**src/rtl/rx_block_lock_descrambler_pkg.sv**
```systemverilog
// ----------------------------------------------------------------------------
// rx_block_lock_descrambler_pkg
// Shared definitions for the receive-side 64b/66b block-lock and descrambler
// stage: sync header codes, scrambler polynomial taps, datapath widths and
// the block-lock state encoding.
// Ports: none (package).
// ----------------------------------------------------------------------------
package rx_block_lock_descrambler_pkg;

    // Sync header codes carried in front of each 66b block.
    localparam logic [1:0] SH_DATA = 2'b01;
    localparam logic [1:0] SH_CTRL = 2'b10;

    // Scrambler polynomial x^58 + x^39 + 1: taps into the 58-bit history.
    localparam int SCR_W  = 58;
    localparam int TAP_A  = 38;
    localparam int TAP_B  = 57;
    localparam int DATA_W = 32;

    // Block-lock state machine states.
    typedef enum logic [1:0] {
        LOCK_INIT = 2'd0,
        RESET_CNT = 2'd1,
        TEST_SH   = 2'd2,
        SLIP      = 2'd3
    } lock_state_e;

    // A header is legal only if its two bits differ.
    function automatic logic sh_is_valid(input logic [1:0] head);
        return (head == SH_DATA) || (head == SH_CTRL);
    endfunction

endpackage

```
**src/rtl/rx_block_lock_descrambler_descrambler_58b.sv**
```systemverilog
// ----------------------------------------------------------------------------
// descrambler_58b
// 32-bit parallel self-synchronising descrambler for x^58 + x^39 + 1.
// Bit k of each word (LSB first) is descrambled with the history of received
// scrambled bits, and those received bits then enter the history, so the
// state converges to the transmitter's after 58 received bits.
// Ports:
//   clk_i   in   1   clock
//   rst_i   in   1   synchronous active-high reset
//   en_i    in   1   advance state and update data_o this cycle
//   data_i  in   32  scrambled word
//   data_o  out  32  descrambled word, registered (1 cycle latency)
// ----------------------------------------------------------------------------
module descrambler_58b
    import rx_block_lock_descrambler_pkg::*;
(
    input  logic              clk_i,
    input  logic              rst_i,
    input  logic              en_i,
    input  logic [DATA_W-1:0] data_i,
    output logic [DATA_W-1:0] data_o
);

    logic [SCR_W-1:0]  scr_state_q;
    logic [SCR_W-1:0]  scr_state_d;
    logic [DATA_W-1:0] descr_word;

    // Unroll the serial descrambler over the 32 bits of the word. Bit 0 is
    // the oldest bit on the wire, so it is processed first and the history
    // shifts by one after every bit.
    always_comb begin
        scr_state_d = scr_state_q;
        descr_word  = '0;
        for (int k = 0; k < DATA_W; k++) begin
            descr_word[k] = data_i[k] ^ scr_state_d[TAP_A] ^ scr_state_d[TAP_B];
            scr_state_d   = {scr_state_d[SCR_W-2:0], data_i[k]};
        end
    end

    // History and output only move on valid words; gearbox pause cycles
    // leave both untouched.
    always_ff @(posedge clk_i) begin
        if (rst_i) begin
            scr_state_q <= '0;
            data_o      <= '0;
        end else if (en_i) begin
            scr_state_q <= scr_state_d;
            data_o      <= descr_word;
        end
    end

endmodule

```
**src/rtl/rx_block_lock_descrambler.sv**
```systemverilog
// ----------------------------------------------------------------------------
// rx_block_lock_descrambler
// Receive PCS stage between the 64b->66b gearbox and the MAC. Acquires 66b
// block lock from sync headers, requests gearbox bit slips until lock,
// descrambles the payload and raises a high bit-error-rate flag.
// Ports:
//   clk_i          in   1   rx user clock
//   rst_i          in   1   synchronous active-high reset
//   data_i         in   32  scrambled payload word from gearbox
//   data_valid_i   in   1   data_i valid (low in gearbox pause cycles)
//   head_i         in   2   sync header of current block
//   head_valid_i   in   1   head_i valid, one pulse per block on first word
//   slip_o         out  1   one-cycle pulse: gearbox shifts by one bit
//   data_o         out  32  descrambled payload (1 cycle latency)
//   data_valid_o   out  1   data_o valid
//   head_o         out  2   header aligned to data_o
//   head_valid_o   out  1   head_o valid, aligned to data_o
//   block_lock_o   out  1   block lock achieved
//   hi_ber_o       out  1   high bit-error-rate indication
// ----------------------------------------------------------------------------
module rx_block_lock_descrambler
    import rx_block_lock_descrambler_pkg::*;
#(
    parameter int P_LOCK_CNT    = 64,
    parameter int P_INVALID_MAX = 16,
    parameter int P_SLIP_WAIT   = 32,
    parameter int P_BER_WINDOW  = 3125,
    parameter int P_BER_MAX     = 16
) (
    input  logic              clk_i,
    input  logic              rst_i,
    input  logic [DATA_W-1:0] data_i,
    input  logic              data_valid_i,
    input  logic [1:0]        head_i,
    input  logic              head_valid_i,
    output logic              slip_o,
    output logic [DATA_W-1:0] data_o,
    output logic              data_valid_o,
    output logic [1:0]        head_o,
    output logic              head_valid_o,
    output logic              block_lock_o,
    output logic              hi_ber_o
);

    localparam int SH_W = $clog2(P_LOCK_CNT + 1);
    localparam int IV_W = $clog2(P_INVALID_MAX + 1);
    localparam int SW_W = $clog2(P_SLIP_WAIT);
    localparam int BW_W = $clog2(P_BER_WINDOW);
    localparam int BI_W = $clog2(P_BER_MAX + 1);

    lock_state_e     state_q, state_d;
    logic [SH_W-1:0] sh_cnt_q, sh_cnt_d;
    logic [IV_W-1:0] inv_cnt_q, inv_cnt_d;
    logic [SW_W-1:0] wait_cnt_q, wait_cnt_d;
    logic            lock_d;
    logic            hdr_ok;
    logic [BW_W-1:0] ber_win_q;
    logic [BI_W-1:0] ber_inv_q;
    logic [BI_W-1:0] ber_inv_inc;

    assign hdr_ok = sh_is_valid(head_i);

    // Payload descrambler runs on every valid word, locked or not, so it is
    // already synchronised by the time lock is declared.
    descrambler_58b u_descrambler (
        .clk_i  (clk_i),
        .rst_i  (rst_i),
        .en_i   (data_valid_i),
        .data_i (data_i),
        .data_o (data_o)
    );

    // Header and valid flags are delayed one cycle so they line up with the
    // registered descrambler output.
    always_ff @(posedge clk_i) begin
        if (rst_i) begin
            data_valid_o <= 1'b0;
            head_o       <= 2'b00;
            head_valid_o <= 1'b0;
        end else begin
            data_valid_o <= data_valid_i;
            head_o       <= head_i;
            head_valid_o <= head_valid_i;
        end
    end

    // Lock FSM state register together with its window counters and the
    // lock flag, all computed by the next-state process below.
    always_ff @(posedge clk_i) begin
        if (rst_i) begin
            state_q      <= LOCK_INIT;
            sh_cnt_q     <= '0;
            inv_cnt_q    <= '0;
            wait_cnt_q   <= '0;
            block_lock_o <= 1'b0;
        end else begin
            state_q      <= state_d;
            sh_cnt_q     <= sh_cnt_d;
            inv_cnt_q    <= inv_cnt_d;
            wait_cnt_q   <= wait_cnt_d;
            block_lock_o <= lock_d;
        end
    end

    // Next-state logic. RESET_CNT tests a header arriving in its own cycle as
    // the first of the new window, so no header is lost between windows.
    // While locked, the invalid-limit check comes before the window-end
    // check so a limit reached on the last header of a window still slips.
    always_comb begin
        state_d    = state_q;
        sh_cnt_d   = sh_cnt_q;
        inv_cnt_d  = inv_cnt_q;
        wait_cnt_d = '0;
        lock_d     = block_lock_o;
        case (state_q)
            LOCK_INIT: begin
                lock_d  = 1'b0;
                state_d = RESET_CNT;
            end
            RESET_CNT, TEST_SH: begin
                state_d = TEST_SH;
                if (state_q == RESET_CNT) begin
                    sh_cnt_d  = '0;
                    inv_cnt_d = '0;
                end
                if (head_valid_i) begin
                    sh_cnt_d = sh_cnt_d + SH_W'(1);
                    if (!hdr_ok) begin
                        inv_cnt_d = inv_cnt_d + IV_W'(1);
                    end
                    if (!block_lock_o) begin
                        if (!hdr_ok) begin
                            state_d = SLIP;
                        end else if (sh_cnt_d == SH_W'(P_LOCK_CNT)) begin
                            lock_d  = 1'b1;
                            state_d = RESET_CNT;
                        end
                    end else begin
                        if (!hdr_ok && (inv_cnt_d == IV_W'(P_INVALID_MAX))) begin
                            lock_d  = 1'b0;
                            state_d = SLIP;
                        end else if (sh_cnt_d == SH_W'(P_LOCK_CNT)) begin
                            state_d = RESET_CNT;
                        end
                    end
                end
            end
            SLIP: begin
                if (wait_cnt_q == SW_W'(P_SLIP_WAIT - 1)) begin
                    state_d = RESET_CNT;
                end else begin
                    wait_cnt_d = wait_cnt_q + SW_W'(1);
                end
            end
            default: begin
                state_d = LOCK_INIT;
            end
        endcase
    end

    // Slip request is the first cycle spent in SLIP; the rest of the stay is
    // the gearbox settle time.
    always_comb begin
        slip_o = (state_q == SLIP) && (wait_cnt_q == '0);
    end

    // Saturating increment of the BER invalid-header count.
    always_comb begin
        ber_inv_inc = ber_inv_q;
        if (!hdr_ok && (ber_inv_q != BI_W'(P_BER_MAX))) begin
            ber_inv_inc = ber_inv_q + BI_W'(1);
        end
    end

    // BER monitor: only meaningful while locked. A header that costs lock
    // clears the measurement rather than closing the window.
    always_ff @(posedge clk_i) begin
        if (rst_i) begin
            ber_win_q <= '0;
            ber_inv_q <= '0;
            hi_ber_o  <= 1'b0;
        end else if (!block_lock_o || !lock_d) begin
            ber_win_q <= '0;
            ber_inv_q <= '0;
            hi_ber_o  <= 1'b0;
        end else if (head_valid_i) begin
            if (ber_win_q == BW_W'(P_BER_WINDOW - 1)) begin
                hi_ber_o  <= (ber_inv_inc >= BI_W'(P_BER_MAX));
                ber_win_q <= '0;
                ber_inv_q <= '0;
            end else begin
                ber_win_q <= ber_win_q + BW_W'(1);
                ber_inv_q <= ber_inv_inc;
            end
        end
    end

endmodule

```
**config.mk**
```make
export PLATFORM = ihp-sg13g2
export DESIGN_NAME = rx_block_lock_descrambler
export DESIGN_NICKNAME = d
export VERILOG_FILES = /design/src/rtl/rx_block_lock_descrambler_pkg.sv /design/src/rtl/rx_block_lock_descrambler_descrambler_58b.sv /design/src/rtl/rx_block_lock_descrambler.sv
export SDC_FILE = /design/constraint.sdc
export NUM_CORES = 1
export LEC_CHECK = 0
export BUFFER_PORTS_ARGS = -buffer_cell sg13g2_buf_4
export CORE_AREA = 30 30 181 184
export CTS_BUF_LIST = sg13g2_buf_4
export CTS_CLUSTER_DIAMETER = 30
export DETAILED_ROUTE_END_ITERATION = 16
export DIE_AREA = 0 0 211 214
export HOLD_SLACK_MARGIN = 0.08
export PLACE_DENSITY = 0.75
export RECOVER_POWER = 25
export SETUP_SLACK_MARGIN = 0.4
export SLEW_MARGIN = 20
export SYNTH_ARGS = -nofsm -noshare
export SYNTH_HDL_FRONTEND = slang
export SYNTH_SLANG_ARGS = --single-unit
```
**constraint.sdc**
```tcl
create_clock -name clk_i -period 1.35 [get_ports clk_i]
set_input_delay 0.135 -clock clk_i [delete_from_list [all_inputs] [get_ports clk_i]]
set_output_delay 0.135 -clock clk_i [all_outputs]
set_load 0.05 [all_outputs]
```
Word-level counts from Yosys, hierarchy flattened
Cells that the tools add are included. W data, S select, Z words.

Register bits: 132. Output and inout port bits: 39. Word-level logic and storage cells: 134.

Order comparisons: 1. Muxes and demuxes: 25. Reduce and logical (&&, ||, !) cells: 14. Add/sub/neg operators: 5. Bitwise operators: 65. Eq/ne operators: 11.

Operators by type and width (count): $xor A1 B1 Y1 (64); $mux W5 (8); $mux W7 (3); $add A5 B1 Y5 const B (3); $add A12 B1 Y12 const B (1); $eq A12 B12 Y1 const B (1); $mux W12 (1); $mux W2 (6); $eq A5 B5 Y1 const B (2); $add A7 B1 Y7 const B (1); $eq A7 B7 Y1 const B (1); $eq A2 B2 Y1 const B (3); $pmux W2 S3 (1); $ge A5 B5 Y1 const B (1); $logic_not A5 Y1 (1); $mux W1 (5); $ne A5 B5 Y1 const B (1); $eq A2 B1 Y1 const B (2); $reduce_or A2 Y1 (2); $logic_and A1 B1 Y1 (3); $logic_not A1 Y1 (3); $reduce_or A3 Y1 (1); $logic_not A2 Y1 (1); $logic_or A1 B1 Y1 (2); 4 further kinds (4).

Depth between registers and ports, before layout
Depth after elaboration: 16. Mapped depth: 7.

Hierarchy
From an unflattened synthesis, not the netlist that was laid out.

Cell total of the unflattened synthesis: 741. Area, all modules: 12793.3 um^2.

Modules (own cells, without submodules): descrambler_58b (area an instance 8522.2 um^2, cells an instance 475, times used 1); rx_block_lock_descrambler (area an instance 4271.0 um^2, cells an instance 266, times used 1).

Worst setup path after synthesis
OpenSTA, ideal clock, no wires.

Kind: reg-to-output. Start: reg state_q[0]. End: out slip_o. Cell stages (with the launch flop): 5. Arrival time: 1.037 ns. Path buffers: 2. Setup slack: 0.178 ns. Cells stage by stage: dfrbpq_1 buf_2 buf_1 nand2_1 nor3_1.

Word-level cells in the longest chain between the ends: 2.

Ends and longest elaborated chain: start: declaration (line rx_block_lock_descrambler.sv:51) `lock_state_e state_q, state_d;`; start signal: assignment (line rx_block_lock_descrambler.sv:97) `state_q <= state_d;`; $eq A2 B2 Y1 (line rx_block_lock_descrambler.sv:164) `slip_o = (state_q == SLIP) && (wait_cnt_q == '0);`; $logic_and A1 B1 Y1 (line rx_block_lock_descrambler.sv:164); end: declaration (line rx_block_lock_descrambler.sv:36) `output logic slip_o,`.

No other way between the ends.

Worst setup path in the final report
Start: reg wait_cnt_q[0]. End: out slip_o.

Word-level cells in the longest chain between the ends: 2.

Ends and longest elaborated chain: start: declaration (line rx_block_lock_descrambler.sv:54) `logic [SW_W-1:0] wait_cnt_q, wait_cnt_d;`; start signal: assignment (line rx_block_lock_descrambler.sv:100) `wait_cnt_q <= wait_cnt_d;`; $logic_not A5 Y1 (line rx_block_lock_descrambler.sv:164); $logic_and A1 B1 Y1 (line rx_block_lock_descrambler.sv:164).

No other way between the ends.

==> results.py <==
metrics = {
    "critical_path": {
        "crit_path_max_fanout": 2,
        "crit_path_cell_trace": "or4_1 > nor3_2 > buf_8",
        "cp_data_arrival_time_ps": 1020,
        "cp_num_buf_inv": 1,
        "critical_path.startpoint_type": "register",
        "critical_path.top_delay_family": "simple AND/OR/NAND/NOR gates",
        "slowest_delay_ps": 210,
        "crit_cells": 3,
        "crit_type": "register to primary output",
        "critPathCaptureType": "primary output",
        "rr_worst_depth": 5,
        "critical_path.startpoint": "wait_cnt_q[0]",
        "slowest_stage": "sg13g2_or4_1",
        "r2r_start": "ber_win_q[5]",
        "worst_ep_required_time_ps": 1220,
    },
    "yosys": {
        "gate_count_after_technology_mapping": 708,
        "netlist_area_um2": 12000,
        "synth.yosys.warnings": 1,
        "sequential_to_total_area_share_from_yosys_stat_pct": 53.9,
        "syn_avg_cell_area_um2": 17.0,
        "synth_seq_cells": 132,
        "number_of_library_cell_types_mapped_by_synthesis": 33,
    },
    "clock_network": {
        "max-clock-path-buffers": 3,
        "cts_max_level": 5,
        "numClockSinks": 132,
        "clock_latency_ps": 390,
        "numCtsBuffers": 49,
        "tritoncts": "done",
        "clockRootBuffer": "sg13g2_buf_4",
        "clk_pin_slew_ps": 40,
    },
    "placed_design": {
        "gp_routability_congestion": 0.522,
        "post_detailed_placement_cell_area_um2": 14100,
        "dp.final_hpwl_um": 17600,
        "io_buffers": 76,
    },
    "timing": {
        "period_minus_slack_ps": 1150,
        "final-hold-violation-count": 0,
        "number_of_max_fanout_violations_in_the_final_report": 1,
        "finClkSkew_ps": 8.55,
        "timing.hold.ws_ps": 246,
        "slew_violations": 0,
        "slew-limit-headroom_pct": 89.9,
        "worst-slew-pin-transition_ps": 253,
        "finalCritPeriodShare_pct": 85.2,
        "totalNegativeSetupSlack_ps": 0,
        "fmax_mhz": 869,
        "unrepaired_setup_endpoints_after_global_routing": "yes",
        "setup-violations-final": 0,
    },
    "power_and_ir_drop": {
        "static-leakage-power_nw": 526,
        "overall_power_consumption_w": 0.00887,
        "vdd_ir_drop_max_uv": 13300,
        "pwr_density_cell_nw_per_um2": 551,
    },
    "finish": {
        "layout.filler_cells": 1042,
        "stdcell_area_um2": 16100,
        "design.final.nets": 1092,
        "flow.area_growth_from_synthesis_pct": 34.0,
        "diodes_inserted": 0,
        "final_util_pct": 70.6,
        "layout-drive-gt1-share_pct": 19.6,
    },
    "floorplan": {
        "die_height_um": 214,
        "io-pin-count": 77,
        "core_area_um2": 22800,
        "start_util_pct": 52.7,
        "die-area_um2": 45200,
        "floorplan.tapcells": 0,
        "core.rowCount": 40,
        "die_width_um": 211,
    },
    "routing": {
        "drt-total-wl_um": 24100,
        "detailedRoute.firstPassIterationCount": 4,
        "vias": 5735,
        "drt.antenna.violating_nets": 0,
        "wl_per_cell_um": 22.8,
        "dr.first_iter.drc_count": 376,
        "drc": 0,
        "via_per_instance_ratio": 5.43,
    },
    "status": {
        "violations": "max-fanout violations",
        "run_status": "finished with violations",
    },
    "worst_hold_path": {
        "worst_hold_startpoint": "head_i[0]",
        "hold_path.class": "input pin to register",
        "worstHoldPathCells": 5,
    },
    "global_routing": {
        "grtUsagemetal3_pct": 8.71,
        "grt_max_degree": 17,
        "grt_antenna_before_repair": 0,
        "grt_use_metal4_pct": 0,
        "groute.layer.metal2.usage_pct": 20.7,
        "global_route_wire_length_before_repair_um": 36900,
        "first_global_vias": 5527,
        "gr-usage-all-layers_pct": 7.00,
        "top_usage_layer": "Metal2",
        "grt.overflow.total": 0,
    },
    "run": {
        "drv.max_cap_violation_count": 0,
    },
}
registers in the layout, indices dropped and copies added, names as in the netlist:
register,count
inv_cnt_q,5
block_lock_o,1
u_descrambler.data_o,32
data_valid_o,1
sh_cnt_q,7
hi_ber_o,1
head_o,2
ber_win_q,12
head_valid_o,1
wait_cnt_q,5
u_descrambler.scr_state_q,58
state_q,2
ber_inv_q,5
synth_stat cells:
master,count,area [um2]
sg13g2_dfrbpq_1,132,6470
sg13g2_a21oi_1,102,925
sg13g2_nand2_1,82,595
sg13g2_xnor2_1,74,1070
sg13g2_nand2b_1,68,617
sg13g2_nor2_1,57,414
sg13g2_nor2b_1,39,354
sg13g2_buf_1,35,254
sg13g2_nand3_1,15,136
sg13g2_nor3_1,11,99.8
sg13g2_xor2_1,10,145
sg13g2_nand4_1,9,98.0
sg13g2_buf_2,8,72.6
sg13g2_inv_1,8,43.5
sg13g2_nor2_2,7,76.2
sg13g2_o21ai_1,7,63.5
sg13g2_and2_1,6,54.4
sg13g2_nor4_1,6,65.3
sg13g2_a22oi_1,5,54.2
sg13g2_a21oi_2,3,43.5
sg13g2_buf_8,3,70.8
sg13g2_mux2_1,3,54.4
sg13g2_nand3b_1,3,38.1
sg13g2_a21o_1,2,25.4
sg13g2_a221oi_1,2,29.0
sg13g2_and3_1,2,25.4
sg13g2_buf_4,2,29.0
sg13g2_or2_1,2,18.1
sg13g2_nor2b_2,1,12.7
sg13g2_nor3_2,1,16.3
sg13g2_or3_1,1,12.7
sg13g2_or4_1,1,14.5
sg13g2_tiehi,1,7.26
layout make-up:
| class | count | area, um2 | share of cell area [%] |
|---|---|---|---|
| clock buffers | 49 | 711 | 4.42 |
| clock inverters | 4 | 21.8 | 0.135 |
| inverters | 8 | 43.5 | 0.271 |
| multi-input cells | 519 | 5250 | 32.6 |
| flip-flops and latches | 132 | 6500 | 40.4 |
| tie cells | 132 | 958 | 5.96 |
| repair buffers | 212 | 2600 | 16.2 |
worst paths after layout:
path | to | slack, ps
worst max-delay path | slip_o | 200
worst min-delay path | state_q[1] | 250
worst max register to register | hi_ber_o | 320
worst min register to register | u_descrambler.scr_state_q[37] | 300
layout by cell type (no fill, tap or decap), types with 6 or more instances in the layout:
master	count
sg13g2_a21oi_1	96
sg13g2_a21oi_2	9
sg13g2_buf_1	84
sg13g2_buf_2	8
sg13g2_buf_4	120
sg13g2_buf_8	12
sg13g2_dfrbpq_1	112
sg13g2_dfrbpq_2	20
sg13g2_dlygate4sd3_1	37
sg13g2_inv_1	12
sg13g2_nand2_1	76
sg13g2_nand2_2	6
sg13g2_nand2b_1	67
sg13g2_nand3_1	15
sg13g2_nand4_1	9
sg13g2_nor2_1	48
sg13g2_nor2_2	16
sg13g2_nor2b_1	38
sg13g2_nor3_2	7
sg13g2_o21ai_1	7
sg13g2_tiehi	132
sg13g2_xnor2_1	74
sg13g2_xor2_1	10
report_power, final:
group / switching (W) / total, W / internal [W]
combinational: 0.000492 / 0.000934 / 0.000442
sequential: 0.0000769 / 0.00556 / 0.00548
clock: 0.00104 / 0.00237 / 0.00133
total: 0.00161 / 0.00887 / 0.00725
worst min-delay path: stages:
cell            delay [ps]
sg13g2_buf_4            60
sg13g2_xnor2_1         140
sg13g2_buf_1           140
sg13g2_a21oi_2          90
sg13g2_nor4_2           40
stage by stage:
stage	cells	setup WS, ps
2_1_floorplan	839	371
3_3_place_gp	928	163
3_5_place_dp	928	82.0
4_1_cts	1044	156
5_1_grt	1056	104
6_report	1056	199
layer usage:
layer   share of wire (%)  wire length [um]
Metal5              0.025                 6
Metal3                 35              8350
Metal4                3.9               941
Metal2                 61             14800
kinds of logic (layout without fill, tap and decap cells):
family | Yosys count | after routing | synth area share (%)
buffers and inverters | 56 | 273 | 3.91
and+or+nand+nor | 311 | 311 | 22.0
xor gates and xnor gates | 84 | 84 | 10.2
other | 1 | 132 | 0.0605
muxes | 3 | 3 | 0.453
AOI/OAI and AO/OA | 121 | 121 | 9.50
DFF | 132 | 132 | 53.9
repair_timing:
action / CTS / global route
pin swaps: 23 / 26
gates resized for setup: 43 / 39
endpoints found under the setup margin: 29 / 36
setup buffers: 26 / 12
endpoints found under the hold margin: 72 / 0
hold buffers: 37 / 0
No activity file was read; power rests on OpenSTA's default activity.
